## src/rtl/video_timing_pkg.sv

```systemverilog
// Shared raster-timing constants and helpers for the parallel RGB panel
// timing generator (default 480x272 panel).
package video_timing_pkg;

  localparam int CoordW = 10;

  localparam int DefHRes        = 480;
  localparam int DefHFrontPorch = 2;
  localparam int DefHSyncPulse  = 41;
  localparam int DefHBackPorch  = 2;

  localparam int DefVRes        = 272;
  localparam int DefVFrontPorch = 2;
  localparam int DefVSyncPulse  = 10;
  localparam int DefVBackPorch  = 2;

  function automatic int h_total(int hres, int hfp, int hsp, int hbp);
    return hres + hfp + hsp + hbp;
  endfunction

  function automatic int v_total(int vres, int vfp, int vsp, int vbp);
    return vres + vfp + vsp + vbp;
  endfunction

endpackage

```

## src/rtl/video_axis_counter.sv

```systemverilog
// One raster axis: wrapping position counter plus its active-low sync pulse,
// registered from the next count so sync lines up with the presented count.
module video_axis_counter
  import video_timing_pkg::*;
#(
  parameter int Res        = DefHRes,
  parameter int FrontPorch = DefHFrontPorch,
  parameter int SyncPulse  = DefHSyncPulse,
  parameter int BackPorch  = DefHBackPorch
) (
  input  logic              clk,
  input  logic              rstn,
  input  logic              en,
  output logic [CoordW-1:0] count,
  output logic              wrap,
  output logic              sync_n
);

  localparam int Total = h_total(Res, FrontPorch, SyncPulse, BackPorch);

  localparam logic [CoordW-1:0] LastCnt   = CoordW'(Total - 1);
  localparam logic [CoordW-1:0] SyncFirst = CoordW'(Res + FrontPorch);
  localparam logic [CoordW-1:0] SyncLast  = CoordW'(Res + FrontPorch + SyncPulse - 1);

  logic [CoordW-1:0] r_count;
  logic              r_sync_n;
  logic [CoordW-1:0] w_next;
  logic              w_wrap;

  // Wrap is an explicit compare against the last position, never overflow.
  always_comb begin
    w_wrap = en && (r_count == LastCnt);
    w_next = r_count;
    if (en) begin
      w_next = w_wrap ? '0 : r_count + 1'b1;
    end
  end

  always_ff @(posedge clk or negedge rstn) begin
    if (!rstn) begin
      r_count  <= '0;
      r_sync_n <= 1'b1;
    end else begin
      r_count  <= w_next;
      r_sync_n <= !((w_next >= SyncFirst) && (w_next <= SyncLast));
    end
  end

  assign count  = r_count;
  assign wrap   = w_wrap;
  assign sync_n = r_sync_n;

endmodule

```

## src/rtl/video_signal_generator.sv

```systemverilog
// Free-running raster timing generator: pixel coordinates sx/sy with
// active-low hsync/vsync, one pixel per clock, no gap cycles.
module video_signal_generator
  import video_timing_pkg::*;
#(
  parameter int HRes        = DefHRes,
  parameter int HFrontPorch = DefHFrontPorch,
  parameter int HSyncPulse  = DefHSyncPulse,
  parameter int HBackPorch  = DefHBackPorch,
  parameter int VRes        = DefVRes,
  parameter int VFrontPorch = DefVFrontPorch,
  parameter int VSyncPulse  = DefVSyncPulse,
  parameter int VBackPorch  = DefVBackPorch
) (
  input  logic              clk,
  input  logic              rstn,
  output logic              hsync,
  output logic              vsync,
  output logic [CoordW-1:0] sx,
  output logic [CoordW-1:0] sy
);

  logic w_h_wrap;

  video_axis_counter #(
    .Res        (HRes),
    .FrontPorch (HFrontPorch),
    .SyncPulse  (HSyncPulse),
    .BackPorch  (HBackPorch)
  ) u_h_axis (
    .clk    (clk),
    .rstn   (rstn),
    .en     (1'b1),
    .count  (sx),
    .wrap   (w_h_wrap),
    .sync_n (hsync)
  );

  // The line counter advances only on the cycle the pixel counter wraps.
  video_axis_counter #(
    .Res        (VRes),
    .FrontPorch (VFrontPorch),
    .SyncPulse  (VSyncPulse),
    .BackPorch  (VBackPorch)
  ) u_v_axis (
    .clk    (clk),
    .rstn   (rstn),
    .en     (w_h_wrap),
    .count  (sy),
    .wrap   (),
    .sync_n (vsync)
  );

endmodule

```

## config.mk

```make
export PLATFORM = asap7
export DESIGN_NAME = video_signal_generator
export DESIGN_NICKNAME = d
export VERILOG_FILES = /design/src/rtl/video_timing_pkg.sv /design/src/rtl/video_axis_counter.sv /design/src/rtl/video_signal_generator.sv
export SDC_FILE = /design/constraint.sdc
export NUM_CORES = 1
export LEC_CHECK = 0
export ABC_AREA = 1
export BUFFER_PORTS_ARGS = -buffer_cell BUFx4_ASAP7_75t_R
export CORE_UTILIZATION = 45
export CORNER = TC
export CTS_CLUSTER_DIAMETER = 10
export DETAILED_ROUTE_END_ITERATION = 10
export PLACE_DENSITY = 0.66
export SYNTH_ARGS = -nofsm -noshare
export SYNTH_HDL_FRONTEND = slang
export SYNTH_HIERARCHICAL = 1
export SYNTH_MINIMUM_KEEP_SIZE = 0
export SYNTH_SLANG_ARGS = --single-unit
export TNS_END_PERCENT = 20
```

## constraint.sdc

```tcl
# times in ps, capacitances in fF
create_clock -name clk -period 970 [get_ports clk]
set_input_delay 48.5 -clock clk [delete_from_list [all_inputs] [get_ports clk]]
set_output_delay 48.5 -clock clk [all_outputs]
set_load 2 [all_outputs]
```

==> metrics.md, run 1 <==
| Metric | Value |
|---|---|
| Post-cts resize count | 0 |
| Cts bufs inserted | 3 |
| Net count reported at finish | 242 |
| Worst-Skew Late Latency | 48 ps |
| F_max | 2520 MHz |
| Sequential fraction of the synthesis area | 0.317 |
| Post-Syn Area | 26.3 um^2 |
| # diodes | 0 |
| Chip width | 9.64 um |
| Clock Skews | 5.19 ps |
| Final std cells w/o fill | 295 |
| Yosys reg bits | 22 |
| Critical Path Max Stage Delay | 89 ps |
| I/O Buffers | 23 |
| Asr flop ratio synth | 1.00 |
| TritonCTS Sinks | 22 |
| H-tree depth | 1 |
| Max cap viols | 0 |
| Worst path cell trace | INVx2 > NAND2x1 > NOR2x1 > NAND2x1 > OR2x2 > INVx1 > INVx3 > NOR2x1 > NAND2x2 > NOR2x1 > AOI21x1 > NAND2x1 > INVx2 > NOR2x1 > NOR2x1 > NAND2x2 |
| DRT Pass-1 Iters | 2 |
| Arr. time, crit path | 433 ps |
| Die area | 93.0 um^2 |
| Core Region | 57.6 um^2 |
| # placed instances | 290 |
| Slew HR | 0.748 |
| Initial detailed-routing violation count | 14 |
| Reg2reg end | u_v_axis/sync_n |
| DR vias | 1590 |
| Row cnt | 28 |
| Top sig layer | M5 |
| Top cells by count, synth | NAND2x1, NOR2x1, DFFASRHQNx1 |
| CP Buf/Inv Count | 4 |
| Most frequent CP cell | NOR2x1 |
| CP Capture Type | register |
| Ratio of final minimum period to clock period | 0.409 |
| Wire per inst | 1.38 um |
| Synth Flop Type | DFFASRHQNx1 |
| Setup Buffers After CTS | 0 |
| DR WL M3 | 192 um |
| Yosys Warn Count | 34 |
| Clock slew at reported path FFs | 39 ps |
| Reg2reg setup slack | 574 ps |
| Delay-heaviest family, CP | simple AND/OR/NAND/NOR gates |
| Static Leak | 0.0250 uW |
| Min-delay worst type | input pin to asynchronous set/reset pin |
| Global route total overflow | 0 |
| Cell taking the most area after synthesis | DFFASRHQNx1 |
| Root Driver | BUFx2 |
| Worst r2r path cells | 16 |
| Top post-synthesis cells by area | DFFASRHQNx1, NAND2x1, NOR2x1 |
| Syn avg cell area | 0.133 um^2 |
| Wl on M2 | 183 um |
| Yosys top cell area share | 0.317 |
| Final max-slew violation count | 0 |
| Overall Global Routing Usage | 0.0587 |
| Post-route DRC | 0 |
| Largest net degree at the start of global routing | 23 |
| Setup TNS | 0 ps |
| Post-route minimum period | 396 ps |
| First-pass GRT wire length | 675 um |
| DP HPWL | 351 um |
| CTS tree | built |
| Unique masters post-synth | 33 |
| Slew at the pin closest to its max-slew limit | 80.6 ps |
| Final hold violations | 0 |
| Fraction of layout cells with a size suffix above 1 | 0.364 |
| Reg2reg start | u_h_axis/count[2] |
| Critical-path maximum fanout | 5 |
| Vias/cell | 5.39 |
| M4 wire len | 14 um |
| Die height | 9.64 um |
| Initial Util | 0.457 |
| Final wirelength | 408 um |
| WS Path Type | register to register |
| PwrDens | 3550 nW/um^2 |
| DRT antenna net count | 0 |
| Final setup viols | 0 |
| Status | finished, final reports clean |
| Bufs on Longest Clock Path | 2 |
| GP Congestion | 0.527 |
| Worst EP required | 1007 ps |
| Critical path launch point type | register |
| Area grow syn2layout | 17.8% |
| Synth Instances | 197 |
| Slowest library cell on the worst path | DFFASRHQNx1 |
| Number of global-route vias before repair | 1493 |
| Max IR drop VDD | 0.000851 V |
| I/O pin cnt | 24 |
| RSZ-0062 raised after global routing | no |
-- through the flow --
step           total power (uW)  worst slack [ps]  utilization  instance area (um^2)  hold slack, ps
6_report                    110               574        0.538                  31.0            15.8
5_1_grt                     114               554        0.538                  31.0            13.9
4_1_cts                     111               571        0.538                  31.0            15.2
3_5_place_dp               96.4               574        0.530                  30.5            60.7
3_3_place_gp               96.3               577        0.530                  30.5            60.5
2_1_floorplan              86.1               590            -                  27.2            21.8
-- placed cells by master (no fill, tap or decap), types with 2 or more instances in the layout --
cell type | synthesis | layout
NOR2x1 | 24 | 24
NAND2x1 | 24 | 24
BUFx4 | 0 | 23
TIEHIx1 | 3 | 23
DFFASRHQNx1 | 22 | 22
INVx1 | 21 | 21
NOR2x2 | 13 | 13
AOI21x1 | 13 | 13
AND2x2 | 10 | 10
INVx2 | 9 | 9
NAND2x2 | 9 | 9
NAND3x1 | 7 | 7
OAI21x1 | 6 | 6
NOR3x1 | 5 | 5
BUFx2 | 2 | 4
XOR2x2 | 4 | 4
AO21x1 | 3 | 3
INVx3 | 3 | 3
INVx4 | 2 | 2
NOR3x2 | 2 | 2
-- layer usage --
| layer | GRT usage | vias up |
|---|---|---|
| M7 | 0 | - |
| M6 | 0 | 0 |
| M5 | 0.0237 | 0 |
| M4 | 0.00862 | 21 |
| M3 | 0.106 | 50 |
| M2 | 0.149 | 867 |
| M1 | - | 652 |
-- cell families after synthesis --
family	synth area share
AND/OR/NAND/NOR	0.454
buffers and inverters	0.0943
other	0.00499
AO/OA/AOI/OAI	0.0993
flip-flops	0.317
XOR/XNOR	0.0305
-- report_power, final --
group          switching (uW)  internal [uW]
Combinational            31.9           22.3
Sequential               10.6           30.3
Clock                    8.21           6.66
-- flip-flops by register name, summed over array words and instances (netlist names) --
register,flops
u_h_axis/count,10
u_h_axis/sync_n,1
u_v_axis/count,10
u_v_axis/sync_n,1
-- worst max-delay path by stage --
stage | startpoint | end | slack, ps | cells past startpoint
final | u_h_axis/count[2] | u_v_axis/sync_n | 574 | 16
after global routing | u_h_axis/count[2] | u_v_axis/sync_n | 554 | 16
after CTS | u_h_axis/count[2] | u_v_axis/sync_n | 571 | 16
after detailed placement | u_h_axis/count[2] | u_v_axis/sync_n | 574 | 16
after global placement | u_h_axis/count[2] | u_v_axis/sync_n | 577 | 16
after floorplan | u_h_axis/count[2] | u_v_axis/sync_n | 590 | 16
-- layout make-up --
class | count | area (um^2)
tap | 56 | 1.63
inverter | 35 | 1.84
sequential | 22 | 8.34
fill | 344 | 26.6
timing repair buffer | 24 | 2.42
clock buffer | 4 | 0.394
multi-input combinational | 131 | 15.3
tie | 23 | 1.01
-- repair_timing --
| action | in CTS | in global routing |
|---|---|---|
| hold buffers | 1 | 0 |
| hold endpoints to repair | 2 | 0 |
| setup endpoints to repair | 0 | 0 |
Note: power is estimated with default switching activity, not from simulation.
==> inputs of run 2 (changes only) <==
- PLACE_DENSITY: 0.66 -> 0.68
- clock period: 970 -> 360 ps (I/O delays scaled with it)
==> run 2 against run 1 <==
Against the previous run:
- global-route usage increased by 0.59 points
- final area increased by 4.0%
- clock skew decreased by 0.83 ps
- cell count increased by 4.4%
- setup slack got worse by 560 ps
- sequential power increased by 120%
- first-iteration DRC count decreased by 14%
- sequential share of layout area decreased by 1.0 points
- via count increased by 6.1%
- largest power group unchanged
==> metrics.md, run 2 (synthesis gave the netlist of run 1 again) <==
| Metric | Value |
|---|---|
| Status | finished, final reports clean |
| Post-route design area | 32.2 um^2 (+4.0%) |
| Vias/cell | 5.48 (+1.6%) |
| Final max-slew violation count | 0 (unchanged) |
| Ratio of final minimum period to clock period | 0.966 (+0.557) |
| Row cnt | 28 (unchanged) |
| WS Path Type | register to register |
| CP Capture Type | register |
| Area of the multi-input gates | 15.4 um^2 (+0.38%) |
| Cts bufs inserted | 3 (unchanged) |
| Worst EP required | 393 ps (-614 ps) |
| Reg2reg setup slack | 12 ps (-561 ps) |
| WHS | 13.6 ps (-2.26 ps) |
| CTS tree | built |
| H-tree depth | 1 (unchanged) |
| Commonest non-fill, non-tap cell in the layout | NOR2x1 |
| RSZ-0062 raised after global routing | no |
| Area grow syn2layout | 22.5% |
| Overall Global Routing Usage | 0.0646 (+0.00586) |
| DR vias | 1687 (+6.1%) |
| Number of global-route vias before repair | 1625 (+8.8%) |
| Critical-path maximum fanout | 5 (unchanged) |
| Final setup viols | 0 (unchanged) |
| I/O Buffers | 23 (unchanged) |
| Arr. time, crit path | 381 ps (-52 ps) |
| Slew at the pin closest to its max-slew limit | 99.8 ps (+19.2 ps) |
| Die area | 93.0 um^2 (unchanged) |
| Fraction of layout cells with a size suffix above 1 | 0.405 (+0.0407) |
| Largest net degree at the start of global routing | 23 (unchanged) |
| TritonCTS Sinks | 22 (unchanged) |
| FILL cells | 347 (+0.87%) |
| Slew HR | 0.688 (-0.0599) |
| Static Leak | 0.0269 uW (+7.2%) |
| Start point of the critical path | u_h_axis/count[3] |
| PwrDens | 9920 nW/um^2 (+180%) |
| Chip width | 9.64 um (unchanged) |
| Leading cell types in the layout, fill and taps excluded | NOR2x1, BUFx4, TIEHIx1, NAND2x1, DFFASRHQNx1 |
| Worst-Skew Late Latency | 49 ps (about the same) |
| I/O pin cnt | 24 (unchanged) |
| Clock Skews | 4.36 ps (-0.827 ps) |
| Critical path launch point type | register |
| Root Driver | BUFx2 |
| Core Region | 57.6 um^2 (unchanged) |
| DP Area | 31.3 um^2 (+2.7%) |
| Max IR drop VDD | 0.00244 V (+190%) |
| First-pass GRT wire length | 737 um (+9.2%) |
| Post-route DRC | 0 (unchanged) |
| Global route total overflow | 0 (unchanged) |
| Net count reported at finish | 255 (+5.4%) |
| Final hold violations | 0 (unchanged) |
| Initial Util | 0.457 (unchanged) |
| Die height | 9.64 um (unchanged) |
| DRT antenna net count | 0 (unchanged) |
| Final wirelength | 436 um (+6.9%) |
| Post-route minimum period | 348 ps (-48.7 ps) |
| F_max | 2880 MHz (+14%) |
| Wire per inst | 1.42 um (+2.4%) |
| Clock slew at reported path FFs | 39 ps (about the same) |
| Max cap viols | 0 (unchanged) |
| Storage element area | 8.34 um^2 (unchanged) |
| Setup TNS | 0 ps (unchanged) |
| DRT Pass-1 Iters | 2 (unchanged) |
| # diodes | 0 (unchanged) |
| Initial detailed-routing violation count | 12 (-2) |
| DP HPWL | 372 um (+5.9%) |
| Reg2reg start | u_h_axis/count[3] |
| Reg2reg end | u_v_axis/sync_n |
| GP Congestion | 0.555 (+5.2%) |
| Bufs on Longest Clock Path | 2 (unchanged) |
| Worst r2r path cells | 16 (unchanged) |
| Min-delay worst type | input pin to asynchronous set/reset pin |
## run 2: report_power, final
group	internal [uW]	total, uW	switching, uW
Combinational	77.5	188	110
Sequential	81.4	91.0	9.68
Clock	18.0	40.7	22.7
Total	177	319	143
## run 2: metal layers
metal / vias up / wire, um / GRT usage
M7: - / 0 / 0
M6: 0 / 0 / 0
M5: 0 / 12 / 0.0147
M4: 15 / 26 / 0.0190
M3: 48 / 207 / 0.122
M2: 945 / 189 / 0.159
M1: 679 / - / -
## run 2: layout make-up
| type | instances | share of cell area |
|---|---|---|
| multi-input cells | 131 | 0.478 |
| flip-flops and latches | 22 | 0.259 |
| repair buffers | 37 | 0.110 |
| inverters | 35 | 0.0584 |
| well taps | 56 | 0.0507 |
| tie cells | 23 | 0.0313 |
| clock buffers | 4 | 0.0122 |
## run 2: worst max-delay path by stage
stage | endpoint | cells past startpoint
2_1_floorplan | u_v_axis/sync_n | 16
3_3_place_gp | u_v_axis/sync_n | 16
3_5_place_dp | u_v_axis/sync_n | 16
4_1_cts | u_v_axis/sync_n | 16
5_1_grt | u_v_axis/sync_n | 16
6_report | u_v_axis/sync_n | 16
## run 2: repair_timing
item                                    4_1_cts  5_1_grt
gates resized for setup                       0        2
hold buffers                                  2        0
setup buffers                                 0        3
endpoints found under the setup margin        0        1
endpoints found under the hold margin        22        0
## run 2: through the flow
stage / total power, uW / utilization / worst slack [ps] / instances
floorplan: 232 / - / 3.99 / 217
global placement: 278 / 0.544 / 17.9 / 299
detailed placement: 278 / 0.544 / 12.8 / 299
CTS: 318 / 0.553 / 5.40 / 305
global route: 333 / 0.559 / 0.286 / 308
finish: 319 / 0.559 / 12.3 / 308
## run 2: critical path, cell delays in order (launching register included)
cell	delay (ps)
DFFASRHQNx1	72
INVx2	18
NAND2x2	14
NOR2x1	16
NAND2x1	14
OR2x2	32
INVx4	17
INVx3	11
NOR2x1	15
NAND2x2	16
NOR2x1	15
AOI21x1	11
NAND2x1	21
INVx2	14
NOR2x1	12
NOR2x1	16
NAND2x2	14
==> inputs of run 3 (changes only) <==
- RECOVER_POWER: not set -> 50
==> run 3 against run 2 <==
Against the previous run:
- critical path depth is the same
- combinational power is essentially flat
- clock skew is the same
- global-route usage is the same
==> metrics.md, run 3 (synthesis gave the netlist of run 1 again) <==
| Metric | Value |
|---|---|
| DP HPWL | 372 um (unchanged) |
| Seq pwr share | 0.286 (about the same) |
| Post-route minimum period | 348 ps (+0.00110 ps) |
| Largest net degree at the start of global routing | 23 (unchanged) |
| Die height | 9.64 um (unchanged) |
| H-tree depth | 1 (unchanged) |
| Area grow syn2layout | 22.3% |
| Final std cells w/o fill | 308 (unchanged) |
| Vias/cell | 5.48 (unchanged) |
| Critical path launch point type | register |
| Min-delay worst type | input pin to asynchronous set/reset pin |
| CTS tree | built |
| Root Driver | BUFx2 |
| Critical Path Max Stage Delay | 72 ps (about the same) |
| Worst EP required | 393 ps (about the same) |
| Bufs on Longest Clock Path | 2 (unchanged) |
| Delay-heaviest family, CP | simple AND/OR/NAND/NOR gates |
| Die area | 93.0 um^2 (unchanged) |
| Reg2reg start | u_h_axis/count[3] |
| Reg2reg end | u_v_axis/sync_n |
| I/O Buffers | 23 (unchanged) |
| Static Leak | 0.0267 uW (-0.45%) |
| Setup TNS | 0 ps (unchanged) |
| I/O pin cnt | 24 (unchanged) |
| Critical-path maximum fanout | 5 (unchanged) |
| CP Capture Type | register |
| DRT antenna net count | 0 (unchanged) |
| Total power | 319 uW (-0.28%) |
| Commonest non-fill, non-tap cell in the layout | NOR2x1 |
| FILL cells | 347 (unchanged) |
| First-pass GRT wire length | 737 um (unchanged) |
| Slowest library cell on the worst path | DFFASRHQNx1 |
| DR vias | 1687 (unchanged) |
| Clock Skews | 4.36 ps (unchanged) |
| Ratio of final minimum period to clock period | 0.966 (about the same) |
| Clk pwr share | 0.128 (about the same) |
| Final hold violations | 0 (unchanged) |
| # diodes | 0 (unchanged) |
| F_max | 2880 MHz (about the same) |
| Int Pwr | 176 uW (-0.47%) |
| Wire per inst | 1.42 um (unchanged) |
| Logic pwr share | 0.587 (about the same) |
| Final setup viols | 0 (unchanged) |
| Sw power | 143 uW (about the same) |
| Switch share | 0.448 (+0.00104) |
| Clock slew at reported path FFs | 39 ps (about the same) |
| Post-route DRC | 0 (unchanged) |
| Max IR drop VDD | 0.00244 V (-0.13%) |
| Leading cell types in the layout, fill and taps excluded | NOR2x1, BUFx4, TIEHIx1, NAND2x1, DFFASRHQNx1 |
| Final max-slew violation count | 0 (unchanged) |
| M4 wire len | 26 um (unchanged) |
| Cts bufs inserted | 3 (unchanged) |
| Row cnt | 28 (unchanged) |
| Arr. time, crit path | 381 ps (about the same) |
| Reg2reg setup slack | 12 ps (about the same) |
| GP Congestion | 0.555 (unchanged) |
| Global route total overflow | 0 (unchanged) |
| Fraction of layout cells with a size suffix above 1 | 0.401 (-0.00397) |
| WS Path Type | register to register |
| Final wirelength | 436 um (unchanged) |
| TritonCTS Sinks | 22 (unchanged) |
| Status | finished, final reports clean |
| Net count reported at finish | 255 (unchanged) |
| CP Buf/Inv Count | 4 (unchanged) |
| RSZ-0062 raised after global routing | no |
| Max cap viols | 0 (unchanged) |
| Slew at the pin closest to its max-slew limit | 99.8 ps (unchanged) |
| Most frequent CP cell | NOR2x1 |
| DR WL M3 | 207 um (unchanged) |
| Worst path cell trace | INVx2 > NAND2x2 > NOR2x1 > NAND2x1 > OR2x2 > INVx4 > INVx3 > NOR2x1 > NAND2x2 > NOR2x1 > AOI21x1 > NAND2x1 > INVx2 > NOR2x1 > NOR2x1 > NAND2x2 |
| Wl on M2 | 189 um (unchanged) |
| DRT Pass-1 Iters | 2 (unchanged) |
| Number of global-route vias before repair | 1625 (unchanged) |
| Chip width | 9.64 um (unchanged) |
| Initial detailed-routing violation count | 12 (unchanged) |
| Worst-Skew Late Latency | 49 ps (about the same) |
| Initial Util | 0.457 (unchanged) |
| Overall Global Routing Usage | 0.0646 (unchanged) |
| # placed instances | 299 (unchanged) |
| Slew HR | 0.688 (unchanged) |
| Worst r2r path cells | 16 (unchanged) |
| PwrDens | 9910 nW/um^2 (-0.15%) |
| Core Region | 57.6 um^2 (unchanged) |
-- run 3: cell types whose count changed in the layout (fill, tap and decap cells not counted) --
| cell | change |
|---|---|
| BUFx2 | +2 |
| BUFx3 | -2 |
| INVx1 | +1 |
| INVx2 | -1 |
-- run 3: area by class of cell --
cell class,count,area (um^2),share of cell area
tie,23,1.01,0.0313
clock buffer,4,0.394,0.0122
multi-input combinational,131,15.4,0.479
sequential,22,8.34,0.259
timing repair buffer,37,3.51,0.109
inverter,35,1.87,0.0580
tap,56,1.63,0.0508
-- run 3: how the worst max path moves through the flow --
stage | slack, ps | from | end | depth (start not counted)
3_5_place_dp | 13 | u_h_axis/count[3] | u_v_axis/sync_n | 16
5_1_grt | 0.3 | u_h_axis/count[2] | u_v_axis/sync_n | 16
2_1_floorplan | 4 | u_h_axis/count[2] | u_v_axis/sync_n | 16
6_report | 12 | u_h_axis/count[3] | u_v_axis/sync_n | 16
3_3_place_gp | 18 | u_h_axis/count[2] | u_v_axis/sync_n | 16
4_1_cts | 5 | u_h_axis/count[3] | u_v_axis/sync_n | 16
-- run 3: power by group through the flow --
stage	logic, uW	registers (uW)	clock network, uW
3_3_place_gp	184	93.4	0
5_1_grt	198	91.8	43.1
2_1_floorplan	134	98.1	0
3_5_place_dp	184	93.6	0
4_1_cts	185	91.2	41.7
6_report	187	91.0	40.7
-- run 3: timing repair --
| action | CTS | global route |
|---|---|---|
| hold endpoints to repair | 22 | 0 |
| resized for setup | 0 | 2 |
| endpoints found under the setup margin | 0 | 1 |
| hold buffers | 2 | 0 |
| setup buffers | 0 | 3 |
-- run 3: metal layers --
layer / vias to the layer above / part of all wire / global-route usage
M2: 945 / 0.43 / 0.159
M3: 48 / 0.47 / 0.122
M4: 15 / 0.060 / 0.0190
M5: 0 / 0.028 / 0.0147
M1: 679 / - / -
M6: 0 / 0 / 0
M7: - / 0 / 0
-- run 3: through the flow --
stage	hold slack [ps]	util	setup slack, ps	cell area, um^2
CTS	13.1	0.553	5.40	31.9
detailed placement	30.4	0.544	12.8	31.3
floorplan	-8.67	-	3.99	27.2
global placement	30.2	0.544	17.9	31.3
global route	14.7	0.559	0.286	32.1
finish	13.6	0.559	12.3	32.1
-- run 3: worst min-delay path, stage by stage --
cell and delay [ps]:
BUFx2 13, BUFx4 21, BUFx2 51
